**config.mk**
```make
export PLATFORM = asap7
export DESIGN_NAME = subleq_core_p
export DESIGN_NICKNAME = d
export VERILOG_FILES = /design/src/rtl/subleq_pkg.sv /design/src/rtl/subleq_mem_if.sv /design/src/rtl/subleq_core_p.sv
export SDC_FILE = /design/constraint.sdc
export NUM_CORES = 1
export LEC_CHECK = 0
export BUFFER_PORTS_ARGS = -buffer_cell BUFx4_ASAP7_75t_R
export CORE_UTILIZATION = 45
export CORNER = BC
export DETAILED_ROUTE_END_ITERATION = 7
export MAX_ROUTING_LAYER = M5
export PLACE_DENSITY = 0.76
export REMOVE_ABC_BUFFERS = 1
export SLEW_MARGIN = 20
export SYNTH_ARGS = -nofsm -noshare
export SYNTH_HDL_FRONTEND = slang
export SYNTH_SLANG_ARGS = --single-unit
export TNS_END_PERCENT = 100
```
**constraint.sdc**
```tcl
# times in ps, capacitances in fF
create_clock -name clk -period 1260 [get_ports clk]
set_clock_uncertainty 5 [all_clocks]
set_input_delay 63 -clock clk [delete_from_list [all_inputs] [get_ports clk]]
set_output_delay 63 -clock clk [all_outputs]
set_load 10 [all_outputs]
```
**src/rtl/subleq_pkg.sv**
```systemverilog
// Shared types, default widths and the next-PC rule for the SUBLEQ core.
package subleq_pkg;

    typedef enum logic [2:0] {
        IDLE  = 3'd0,
        RD_A  = 3'd1,
        RD_B  = 3'd2,
        RD_C  = 3'd3,
        RD_MA = 3'd4,
        RD_MB = 3'd5,
        WR_B  = 3'd6,
        HALT  = 3'd7
    } state_t;

    localparam int DEF_DATA_W = 64;
    localparam int DEF_ADDR_W = 16;
    localparam int DEF_CNT_W  = 32;

    // Wide enough for any address width in use; callers truncate to ADDR_W,
    // which also gives the modulo-2^ADDR_W wrap of pc + 3.
    localparam int PC_CALC_W = 64;

    function automatic logic [PC_CALC_W-1:0] next_pc(
        input logic [PC_CALC_W-1:0] pc,
        input logic [PC_CALC_W-1:0] c,
        input logic                 leq
    );
        return leq ? c : pc + PC_CALC_W'(3);
    endfunction

endpackage

```
**src/rtl/subleq_mem_if.sv**
```systemverilog
// Single-outstanding memory request sequencer: registers a request on issue,
// holds it stable until acked, and flags completion in the ack cycle.
module subleq_mem_if #(
    parameter int DATA_W = 64,
    parameter int ADDR_W = 16
) (
    input  logic              clk,
    input  logic              rst,
    input  logic              issue,
    input  logic              issue_we,
    input  logic [ADDR_W-1:0] issue_addr,
    input  logic [DATA_W-1:0] issue_wdata,
    output logic              done,
    output logic [DATA_W-1:0] rdata,
    output logic              mem_req,
    output logic              mem_we,
    output logic [ADDR_W-1:0] mem_addr,
    output logic [DATA_W-1:0] mem_wdata,
    input  logic              mem_ack,
    input  logic [DATA_W-1:0] mem_rdata
);

    logic              req_reg;
    logic              we_reg;
    logic [ADDR_W-1:0] addr_reg;
    logic [DATA_W-1:0] wdata_reg;

    // An issue in the ack cycle chains straight into the next access.
    always_ff @(posedge clk or posedge rst) begin
        if (rst) begin
            req_reg   <= 1'b0;
            we_reg    <= 1'b0;
            addr_reg  <= '0;
            wdata_reg <= '0;
        end else if (issue) begin
            req_reg   <= 1'b1;
            we_reg    <= issue_we;
            addr_reg  <= issue_addr;
            wdata_reg <= issue_wdata;
        end else if (done) begin
            req_reg <= 1'b0;
            we_reg  <= 1'b0;
        end
    end

    assign done      = req_reg & mem_ack;
    assign rdata     = mem_rdata;
    assign mem_req   = req_reg;
    assign mem_we    = we_reg;
    assign mem_addr  = addr_reg;
    assign mem_wdata = wdata_reg;

endmodule

```
**src/rtl/subleq_core_p.sv**
```systemverilog
// Multi-cycle SUBLEQ core: fetches A/B/C, reads mem[A] and mem[B], writes
// mem[B]-mem[A] back and branches to C when the result is <= 0.
module subleq_core_p
    import subleq_pkg::*;
#(
    parameter int          DATA_W   = DEF_DATA_W,
    parameter int          ADDR_W   = DEF_ADDR_W,
    parameter int unsigned RESET_PC = 0,
    parameter int          CNT_W    = DEF_CNT_W
) (
    input  logic              clk,
    input  logic              rst,
    input  logic              run,
    output logic              busy,
    output logic              halted,
    output logic [ADDR_W-1:0] pc,
    output logic [CNT_W-1:0]  retired,
    output logic              mem_req,
    output logic              mem_we,
    output logic [ADDR_W-1:0] mem_addr,
    output logic [DATA_W-1:0] mem_wdata,
    input  logic              mem_ack,
    input  logic [DATA_W-1:0] mem_rdata
);

    state_t            state_reg, state_next;
    logic [ADDR_W-1:0] pc_reg, pc_next;
    logic [CNT_W-1:0]  retired_reg, retired_next;
    logic              halted_reg, halted_next;
    logic [DATA_W-1:0] a_reg, a_next;
    logic [DATA_W-1:0] b_reg, b_next;
    logic [DATA_W-1:0] c_reg, c_next;
    logic [DATA_W-1:0] ma_reg, ma_next;
    logic [DATA_W-1:0] mb_reg, mb_next;

    logic              issue;
    logic              issue_we;
    logic [ADDR_W-1:0] issue_addr;
    logic [DATA_W-1:0] issue_wdata;
    logic              done;
    logic [DATA_W-1:0] rdata;

    logic [DATA_W-1:0] result;
    logic              leq;
    logic [ADDR_W-1:0] pc_upd;

    subleq_mem_if #(
        .DATA_W(DATA_W),
        .ADDR_W(ADDR_W)
    ) u_mem_if (
        .clk        (clk),
        .rst        (rst),
        .issue      (issue),
        .issue_we   (issue_we),
        .issue_addr (issue_addr),
        .issue_wdata(issue_wdata),
        .done       (done),
        .rdata      (rdata),
        .mem_req    (mem_req),
        .mem_we     (mem_we),
        .mem_addr   (mem_addr),
        .mem_wdata  (mem_wdata),
        .mem_ack    (mem_ack),
        .mem_rdata  (mem_rdata)
    );

    assign result = mb_reg - ma_reg;
    assign leq    = result[DATA_W-1] | (result == '0);
    assign pc_upd = ADDR_W'(next_pc(PC_CALC_W'(pc_reg), PC_CALC_W'(c_reg), leq));

    always_ff @(posedge clk or posedge rst) begin
        if (rst) begin
            state_reg   <= IDLE;
            pc_reg      <= ADDR_W'(RESET_PC);
            retired_reg <= '0;
            halted_reg  <= 1'b0;
            a_reg       <= '0;
            b_reg       <= '0;
            c_reg       <= '0;
            ma_reg      <= '0;
            mb_reg      <= '0;
        end else begin
            state_reg   <= state_next;
            pc_reg      <= pc_next;
            retired_reg <= retired_next;
            halted_reg  <= halted_next;
            a_reg       <= a_next;
            b_reg       <= b_next;
            c_reg       <= c_next;
            ma_reg      <= ma_next;
            mb_reg      <= mb_next;
        end
    end

    always_comb begin
        state_next   = state_reg;
        pc_next      = pc_reg;
        retired_next = retired_reg;
        halted_next  = halted_reg;
        a_next       = a_reg;
        b_next       = b_reg;
        c_next       = c_reg;
        ma_next      = ma_reg;
        mb_next      = mb_reg;
        issue        = 1'b0;
        issue_we     = 1'b0;
        issue_addr   = pc_reg;
        issue_wdata  = '0;
        case (state_reg)
            IDLE: begin
                if (run) begin
                    state_next = RD_A;
                    issue      = 1'b1;
                    issue_addr = pc_reg;
                end
            end
            RD_A: begin
                if (done) begin
                    a_next     = rdata;
                    state_next = RD_B;
                    issue      = 1'b1;
                    issue_addr = pc_reg + ADDR_W'(1);
                end
            end
            RD_B: begin
                if (done) begin
                    b_next     = rdata;
                    state_next = RD_C;
                    issue      = 1'b1;
                    issue_addr = pc_reg + ADDR_W'(2);
                end
            end
            RD_C: begin
                if (done) begin
                    c_next     = rdata;
                    state_next = RD_MA;
                    issue      = 1'b1;
                    issue_addr = ADDR_W'(a_reg);
                end
            end
            RD_MA: begin
                if (done) begin
                    ma_next    = rdata;
                    state_next = RD_MB;
                    issue      = 1'b1;
                    issue_addr = ADDR_W'(b_reg);
                end
            end
            RD_MB: begin
                // Write data is formed from the live read so WR_B can issue back-to-back.
                if (done) begin
                    mb_next     = rdata;
                    state_next  = WR_B;
                    issue       = 1'b1;
                    issue_we    = 1'b1;
                    issue_addr  = ADDR_W'(b_reg);
                    issue_wdata = rdata - ma_reg;
                end
            end
            WR_B: begin
                if (done) begin
                    retired_next = retired_reg + CNT_W'(1);
                    if (leq && c_reg[DATA_W-1]) begin
                        halted_next = 1'b1;
                        state_next  = HALT;
                    end else begin
                        pc_next = pc_upd;
                        if (run) begin
                            state_next = RD_A;
                            issue      = 1'b1;
                            issue_addr = pc_upd;
                        end else begin
                            state_next = IDLE;
                        end
                    end
                end
            end
            HALT: begin
                state_next = HALT;
            end
            default: begin
                state_next = IDLE;
            end
        endcase
    end

    assign busy    = (state_reg != IDLE) && (state_reg != HALT);
    assign halted  = halted_reg;
    assign pc      = pc_reg;
    assign retired = retired_reg;

endmodule

```
==> results of run 1 <==
## power groups by stage
stage                     logic, mW  clock network (mW)  registers [mW]
after floorplan                2.57                   0           0.751
final                          2.93               0.287           0.763
after global placement         2.89                   0           0.768
after detailed placement       2.90                   0           0.770
after global routing           3.03               0.301           0.776
after CTS                      2.91               0.291           0.762
## per-layer routing
layer,track usage [%],vias up,share of wire (%)
M7,-,-,0
M6,-,0,0
M5,1.648,0,2.5
M4,1.850,158,9.8
M3,20.81,1622,48
M2,25.99,15765,40
M1,-,10442,-
## path summary, 6_finish.rpt
kind	end	depth (start not counted)	slack, ps
max	u_mem_if.mem_wdata[62]	15	646
min	ma_reg[46]	3	6
max reg2reg	u_mem_if.mem_wdata[62]	15	646
min reg2reg	u_mem_if.mem_wdata[15]	1	35
max in group asynchronous	u_mem_if.mem_wdata[16]	4	1070
min in group asynchronous	u_mem_if.mem_wdata[57]	2	19
## cell usage after synthesis (13+ instances only)
library cell,instances
BUFx2_ASAP7_75t_R,138
XOR2x2_ASAP7_75t_R,129
MAJx2_ASAP7_75t_R,33
XNOR2x2_ASAP7_75t_R,134
DFFASRHQNx1_ASAP7_75t_R,311
BUFx3_ASAP7_75t_R,22
AOI211x1_ASAP7_75t_R,13
INVx1_ASAP7_75t_R,239
NOR2x1_ASAP7_75t_R,65
OR4x1_ASAP7_75t_R,26
AND4x1_ASAP7_75t_R,21
AO22x1_ASAP7_75t_R,31
AND2x2_ASAP7_75t_R,263
OAI21x1_ASAP7_75t_R,27
OA21x2_ASAP7_75t_R,285
OR2x2_ASAP7_75t_R,80
AO221x1_ASAP7_75t_R,39
NAND2x1_ASAP7_75t_R,240
AO32x1_ASAP7_75t_R,83
AO31x2_ASAP7_75t_R,22
AOI221x1_ASAP7_75t_R,14
AOI21x1_ASAP7_75t_R,44
OR3x1_ASAP7_75t_R,75
AO21x1_ASAP7_75t_R,233
OA211x2_ASAP7_75t_R,110
AND3x1_ASAP7_75t_R,95
## layout make-up
class / count / area, µm² / share of cell area (%)
clock buffer: 22 / 6.138 / 1.471
multi-input combinational: 2156 / 238.1 / 57.05
tap: 268 / 7.815 / 1.872
clock inverter: 10 / 1.429 / 0.3423
tie: 311 / 13.60 / 3.259
inverter: 241 / 10.60 / 2.540
timing repair buffer: 209 / 21.77 / 5.216
sequential: 311 / 117.9 / 28.25
## stage by stage
stage / hold WS (ps) / instances / power, mW / area, µm²
finish: 6.222 / 3528 / 3.979 / 417.4
global route: 3.502 / 3528 / 4.103 / 417.4
CTS: 1.743 / 3526 / 3.963 / 416.7
detailed placement: 34.05 / 3494 / 3.672 / 409.2
global placement: 33.96 / 3494 / 3.659 / 409.2
floorplan: 32.25 / 3019 / 3.320 / 380.1
## worst max-delay path: cells and delay by family, from the launching register on
kind                   cells  cell delay (ps)
flip-flops                 1               64
AO/OA/AOI/OAI             12              376
XOR/XNOR                   2               60
buffers and inverters      1               57
## cell families (layout without fill, tap and decap cells)
logic type	after synthesis	in the layout	share of synthesized area [%]
compound gates	940	940	28.05
simple gates	903	903	21.48
buf+inv	416	482	6.485
flops	311	311	30.97
xor+xnor	280	280	11.86
fa+ha+maj	33	33	1.138
other cells	1	311	0.01149
==> results.txt, run 1 <==
----------------------------------------------------
[STA]
  Slew at the pin closest to its max-slew limit ... ~280 ps
  Post-layout minimum cycle time ... ~610 ps
  Final total negative setup slack ... 0 ps
  Max-slew violation count ... 0
  Relative slew margins ... roughly 14%
  Setup repair after global routing missed its margin ... no
  Final worst-path setup slack ... between 600 and 700 ps
  Period utilization ... between 40% and 50%
  Endpoints failing setup ... 0
  Count of endpoints failing hold in the final timing report ... 0
  Max Fclk ... 1.629 GHz

[Global routing]
  First-pass GRT wire length ... about 13 mm
  Via count of the first global-routing pass ... between 20000 and 25000
  Remaining Overflow, GRT ... 0
  Pin count of the biggest net entering global routing ... 110
  Global Route Usage Sum ... 13.44%

[Status]
  Result of the run ... complete, no violations

[Drt]
  Number of detailed-route iterations in the first pass ... 4
  Routed wire length on M4 ... about 830 µm
  # DRC ... 0
  Wirelength, routed ... around 8.5 mm
  Via density per instance ... approximately 8
  Post-route M2 wirelength ... roughly 3.4 mm
  Per-cell routed wire length ... approximately 2.4 µm
  Vias ... between 20000 and 30000
  M3 wirelength from detailed routing ... 4.117 mm
  Number of routed nets with antenna violations ... 0
  Violation count after the first detailed-routing iteration ... roughly 740

[Synthesis]
  Total of warnings raised by yosys ... 1
  Post-synthesis cell count ... ~2900
  Count of unique library cells instantiated by Yosys ... 47
  Synthesized area divided by synthesized cell count ... between 0.1 and 0.15 µm²
  Largest area contributor in the synthesized netlist ... DFFASRHQNx1_ASAP7_75t_R
  Proportion of netlist area held by the largest area contributor ... between 30% and 40%
  Largest cells by area after synthesis ... DFFASRHQNx1_ASAP7_75t_R 31%, OA21x2_ASAP7_75t_R 7.6%, AND2x2_ASAP7_75t_R 6.0%
  Number of synthesized register bits ... 311
  Async set-or-reset flop fraction in the synthesized netlist ... 100.0%
  Mapped Area ... approximately 380 µm²
  Post-synth top flop ... DFFASRHQNx1_ASAP7_75t_R
  Sequential area share after synthesis ... just over 30%

[Finish]
  Fill cell count ... about 4300
  Final net count ... between 3000 and 4000
  Proportion of layout cells with a drive suffix above 1 ... 40.74%
  Most used cells in the layout excluding fill and tap cells ... 311 x DFFASRHQNx1_ASAP7_75t_R, 311 x TIEHIx1_ASAP7_75t_R, 285 x OA21x2_ASAP7_75t_R, 263 x AND2x2_ASAP7_75t_R, 240 x NAND2x1_ASAP7_75t_R
  Layout overhead on the synthesized area ... 9.649%
  Share of the core filled with cells in the final layout ... 49.73%
  Ant. Diodes ... 0

[Setup path]
  Critical path's most frequent cell ... OA211x2_ASAP7_75t_R
  R2R Path Start ... ma_reg[4]
  Longest individual stage delay on the worst path ... between 60 and 70 ps
  Worst path cell trace ... XNOR2x1 > OA211x2 > OA31x2 > AO221x1 > OA211x2 > AOI211x1 > OA21x2 > OA21x2 > OA211x2 > XNOR2x2 > AO21x1 > AOI21x1 > AO21x2 > INVx2 > AO32x1
  Type of the worst setup path ... register to register
  Critical Path Start Type ... register
  Critical path endpoint category ... register
  Crit. Startpoint ... ma_reg[4]
  Standard cell with the maximum stage delay on the critical path ... DFFASRHQNx1_ASAP7_75t_R
  Data required time of the critical path ... about 1300 ps
  Largest fanout of any net on the critical path ... 60
  Data arrival time of the worst path ... between 600 and 700 ps

[Pwr]
  Internal ... roughly 2.2 mW
  Net Sw Power ... roughly 1.8 mW
  Static Leakage ... about 250 nW
  Clock network power share ... approximately 7.2%
  Largest voltage drop on the vdd net ... roughly 0.0034 V
  Switching share of total power ... between 40% and 50%
  Power density cells ... between 9000 and 10000 mW/mm²
  Gate power share ... ~74%
  Portion of total power attributed to sequential cells ... 19.2%

[Place]
  Routability cong. ... 0.7035
  Worst-case setup slack after placement ... between 600 and 700 ps
  Port-buffer cells ... approximately 200
  HPWL after detailed placement ... approximately 6.6 mm

[Clock tree]
  Clock slew at the register clock pins of the worst setup and hold paths ... approximately 16 ps
  Total clock buffers created by CTS ... 19
  Depth of the CTS H-tree ... 1
  Clock tree from TritonCTS ... done
  Clk root buf ... BUFx8_ASAP7_75t_R
  Clock latency of the later-clocked register in the worst-skew pair ... roughly 72 ps
  Number of instances resized during post-cts repair ... 0
  Buffer levels on the longest clock path ... 3
  Clock tree sinks ... around 310
  # Post-CTS Setup Buffers ... 0
  Hold-fix buffer count after cts ... 0

[Die]
  Initial core utilization ... about 45%
  Die boundary height ... between 30 and 40 µm
  Core area ... 839.3 µm²
  Top-level port count ... 200
  Full die area ... 966.2 µm²
  Chip Width ... about 31 µm
  Cell Rows ... between 100 and 150

[Min path]
  Worst min-delay path startpoint ... mem_rdata[46]
  Hold Crit Class ... input pin to register

[Flow run]
  Number of violations of the max-capacitance limit ... 0

----------------------------------------------------
Note: power is estimated with default switching activity, not from simulation.
==> run 2, diff against run 1 <==
--- a/config.mk
+++ b/config.mk
@@ -10,7 +10,7 @@
 export CORNER = BC
 export DETAILED_ROUTE_END_ITERATION = 7
 export MAX_ROUTING_LAYER = M5
-export PLACE_DENSITY = 0.76
+export PLACE_DENSITY = 0.79
 export REMOVE_ABC_BUFFERS = 1
 export SLEW_MARGIN = 20
 export SYNTH_ARGS = -nofsm -noshare
==> constraint.sdc (replaced) <==
# times in ps, capacitances in fF
create_clock -name clk -period 500 [get_ports clk]
set_clock_uncertainty 5 [all_clocks]
set_input_delay 25 -clock clk [delete_from_list [all_inputs] [get_ports clk]]
set_output_delay 25 -clock clk [all_outputs]
set_load 10 [all_outputs]
==> results.txt, run 2 (synthesis gave the netlist of run 1 again) <==
----------------------------------------------------
[STA]
  Final total negative setup slack ... -2.225 ps
  Max-slew violation count ... 0
  Endpoints failing setup ... 1
  Final worst-path setup slack ... -2.225 ps
  Post-layout minimum cycle time ... around 500 ps
  Period utilization ... 100.4%
  Relative slew margins ... roughly 30%
  Final hold slack ... between 3 and 4 ps
  Slew at the pin closest to its max-slew limit ... 222.0 ps
  Max Fclk ... ~2 GHz
  Count of endpoints failing hold in the final timing report ... 0
  Setup repair after global routing missed its margin ... no

[Setup path]
  Critical path endpoint category ... register
  Critical path's most frequent cell ... AO21x2_ASAP7_75t_R
  Worst reg2reg path depth ... 16
  Worst path cell trace ... XNOR2x1 > AND2x2 > AO32x1 > AO21x2 > AO21x1 > AO21x2 > AO21x1 > XNOR2x2 > AND5x1 > AND4x1 > AND5x2 > AOI21x1 > AO21x2 > BUFx6f > NOR2x1 > AO31x2
  FF-to-FF setup slack ... -2 ps
  Largest fanout of any net on the critical path ... 33
  Data required time of the critical path ... between 500 and 600 ps
  Standard cell with the maximum stage delay on the critical path ... DFFASRHQNx1_ASAP7_75t_R
  Longest individual stage delay on the worst path ... about 65 ps
  Buffers and inverters on the worst path ... 1
  R2R Path Start ... ma_reg[2]
  Type of the worst setup path ... register to register
  Family with the most delay on the worst path ... compound AO/OA/AOI/OAI gates
  Critical Path Start Type ... register
  Data arrival time of the worst path ... 551 ps
  Endpoint of the most critical register-to-register path ... u_mem_if.mem_addr[8]

[Place]
  HPWL after detailed placement ... 6.741 mm
  Placed Area ... about 420 µm²
  Post-Place Cells ... around 3600
  Worst-case setup slack after placement ... 21.47 ps
  Routability cong. ... 0.7122
  Port-buffer cells ... ~200

[Drt]
  Violation count after the first detailed-routing iteration ... around 800
  Vias ... roughly 29000
  Wirelength, routed ... just under 9 mm
  Number of routed nets with antenna violations ... 0
  Per-cell routed wire length ... about 2.3 µm
  # DRC ... 0
  Number of detailed-route iterations in the first pass ... 4
  Via density per instance ... between 7 and 8

[Finish]
  Final net count ... 3630
  Design Area, Final ... about 440 µm²
  Most used cells in the layout excluding fill and tap cells ... 311 x DFFASRHQNx1_ASAP7_75t_R, 311 x TIEHIx1_ASAP7_75t_R, 285 x OA21x2_ASAP7_75t_R, 263 x AND2x2_ASAP7_75t_R, 245 x BUFx2_ASAP7_75t_R
  Proportion of layout cells with a drive suffix above 1 ... 45.99%
  Ant. Diodes ... 0
  Layout overhead on the synthesized area ... 15.87%
  Share of the core filled with cells in the final layout ... between 50% and 60%
  Fill cell count ... roughly 4400
  Non-filler cells, final ... just under 4000

[Pwr]
  Largest voltage drop on the vdd net ... between 0.009 and 0.01 V
  Static Leakage ... around 270 nW
  Power density cells ... roughly 23000 mW/mm²
  Design Power ... 10.28 mW

[Status]
  Failing checks ... setup timing
  Result of the run ... complete, but fails checks

[Global routing]
  Via count of the first global-routing pass ... 26275
  Global Route Usage Sum ... 13.94%
  First-pass GRT wire length ... ~14 mm
  Remaining Overflow, GRT ... 0
  Pin count of the biggest net entering global routing ... 70

[Min path]
  Worst min-delay path endpoint ... state_reg[0]
  Worst min-delay path startpoint ... run
  Hold-critical path depth ... 4
  Hold Crit Class ... input pin to register

[Die]
  Chip Width ... between 30 and 40 µm
  Top-level port count ... 200
  Full die area ... approximately 970 µm²
  Core area ... about 840 µm²
  Initial core utilization ... between 40% and 50%
  Die boundary height ... between 30 and 40 µm
  Cell Rows ... ~110

[Clock tree]
  Clk root buf ... BUFx8_ASAP7_75t_R
  Total clock buffers created by CTS ... 19
  Buffer levels on the longest clock path ... 3
  Clock latency of the later-clocked register in the worst-skew pair ... 72 ps
  Clock tree sinks ... just over 300
  Depth of the CTS H-tree ... 1
  Clock slew at the register clock pins of the worst setup and hold paths ... between 10 and 15 ps
  Clock tree from TritonCTS ... done

[Flow run]
  Number of violations of the max-capacitance limit ... 0

----------------------------------------------------
[run 2: what timing repair did]
| action | 4_1_cts | 5_1_grt |
|---|---|---|
| endpoints found under the hold margin | 233 | 3 |
| setup buffers | 0 | 2 |
| hold buffers | 243 | 1 |
| setup endpoints to repair | 0 | 1 |
| gates resized for setup | 0 | 1 |
[run 2: metal layers]
layer	wire, µm	track usage (%)	share of wire [%]	vias to the layer above
M5	148	1.093	1.7	0
M2	3376	26.64	38	16369
M4	965	1.957	11	152
M6	0	-	0	0
M7	0	-	0	-
M3	4359	22.26	49	1798
M1	-	-	-	11069
[run 2: worst max path at each step]
stage	slack (ps)	end	start	cells past startpoint
floorplan	-139	u_mem_if.mem_wdata[0]	ma_reg[3]	15
global placement	24	u_mem_if.mem_addr[12]	ma_reg[3]	15
detailed placement	21	u_mem_if.mem_addr[12]	ma_reg[3]	15
CTS	14	u_mem_if.mem_addr[8]	mb_reg[5]	16
global route	0.3	u_mem_if.mem_addr[8]	ma_reg[2]	16
finish	-2	u_mem_if.mem_addr[8]	ma_reg[2]	16
[run 2: worst register-to-register path, stage delays in order, from the launching register on]
cell and delay, ps:
DFFASRHQNx1_ASAP7_75t_R 65, XNOR2x1_ASAP7_75t_R 24, AND2x2_ASAP7_75t_R 17, AO32x1_ASAP7_75t_R 27
AO21x2_ASAP7_75t_R 26, AO21x1_ASAP7_75t_R 28, AO21x2_ASAP7_75t_R 29, AO21x1_ASAP7_75t_R 22
XNOR2x2_ASAP7_75t_R 22, AND5x1_ASAP7_75t_R 29, AND4x1_ASAP7_75t_R 26, AND5x2_ASAP7_75t_R 34
AOI21x1_ASAP7_75t_R 14, AO21x2_ASAP7_75t_R 24, BUFx6f_ASAP7_75t_R 19, NOR2x1_ASAP7_75t_R 53
AO31x2_ASAP7_75t_R 23
[run 2: layout make-up]
class	instances	area (µm²)	share of cell area, %
Timing Repair Buffer	522	45.24	10.26
Inverter	241	10.60	2.403
Tap cell	268	7.815	1.772
Multi-Input combinational cell	2156	238.1	53.99
Clock buffer	22	6.138	1.392
Sequential cell	311	117.9	26.73
Clock inverter	12	1.633	0.3702
Tie cell	311	13.60	3.084
[run 2: power by group]
group | switching [mW] | internal [mW]
Combinational | 3.79 | 3.96
Clock | 0.369 | 0.364
Sequential | 0.406 | 1.38
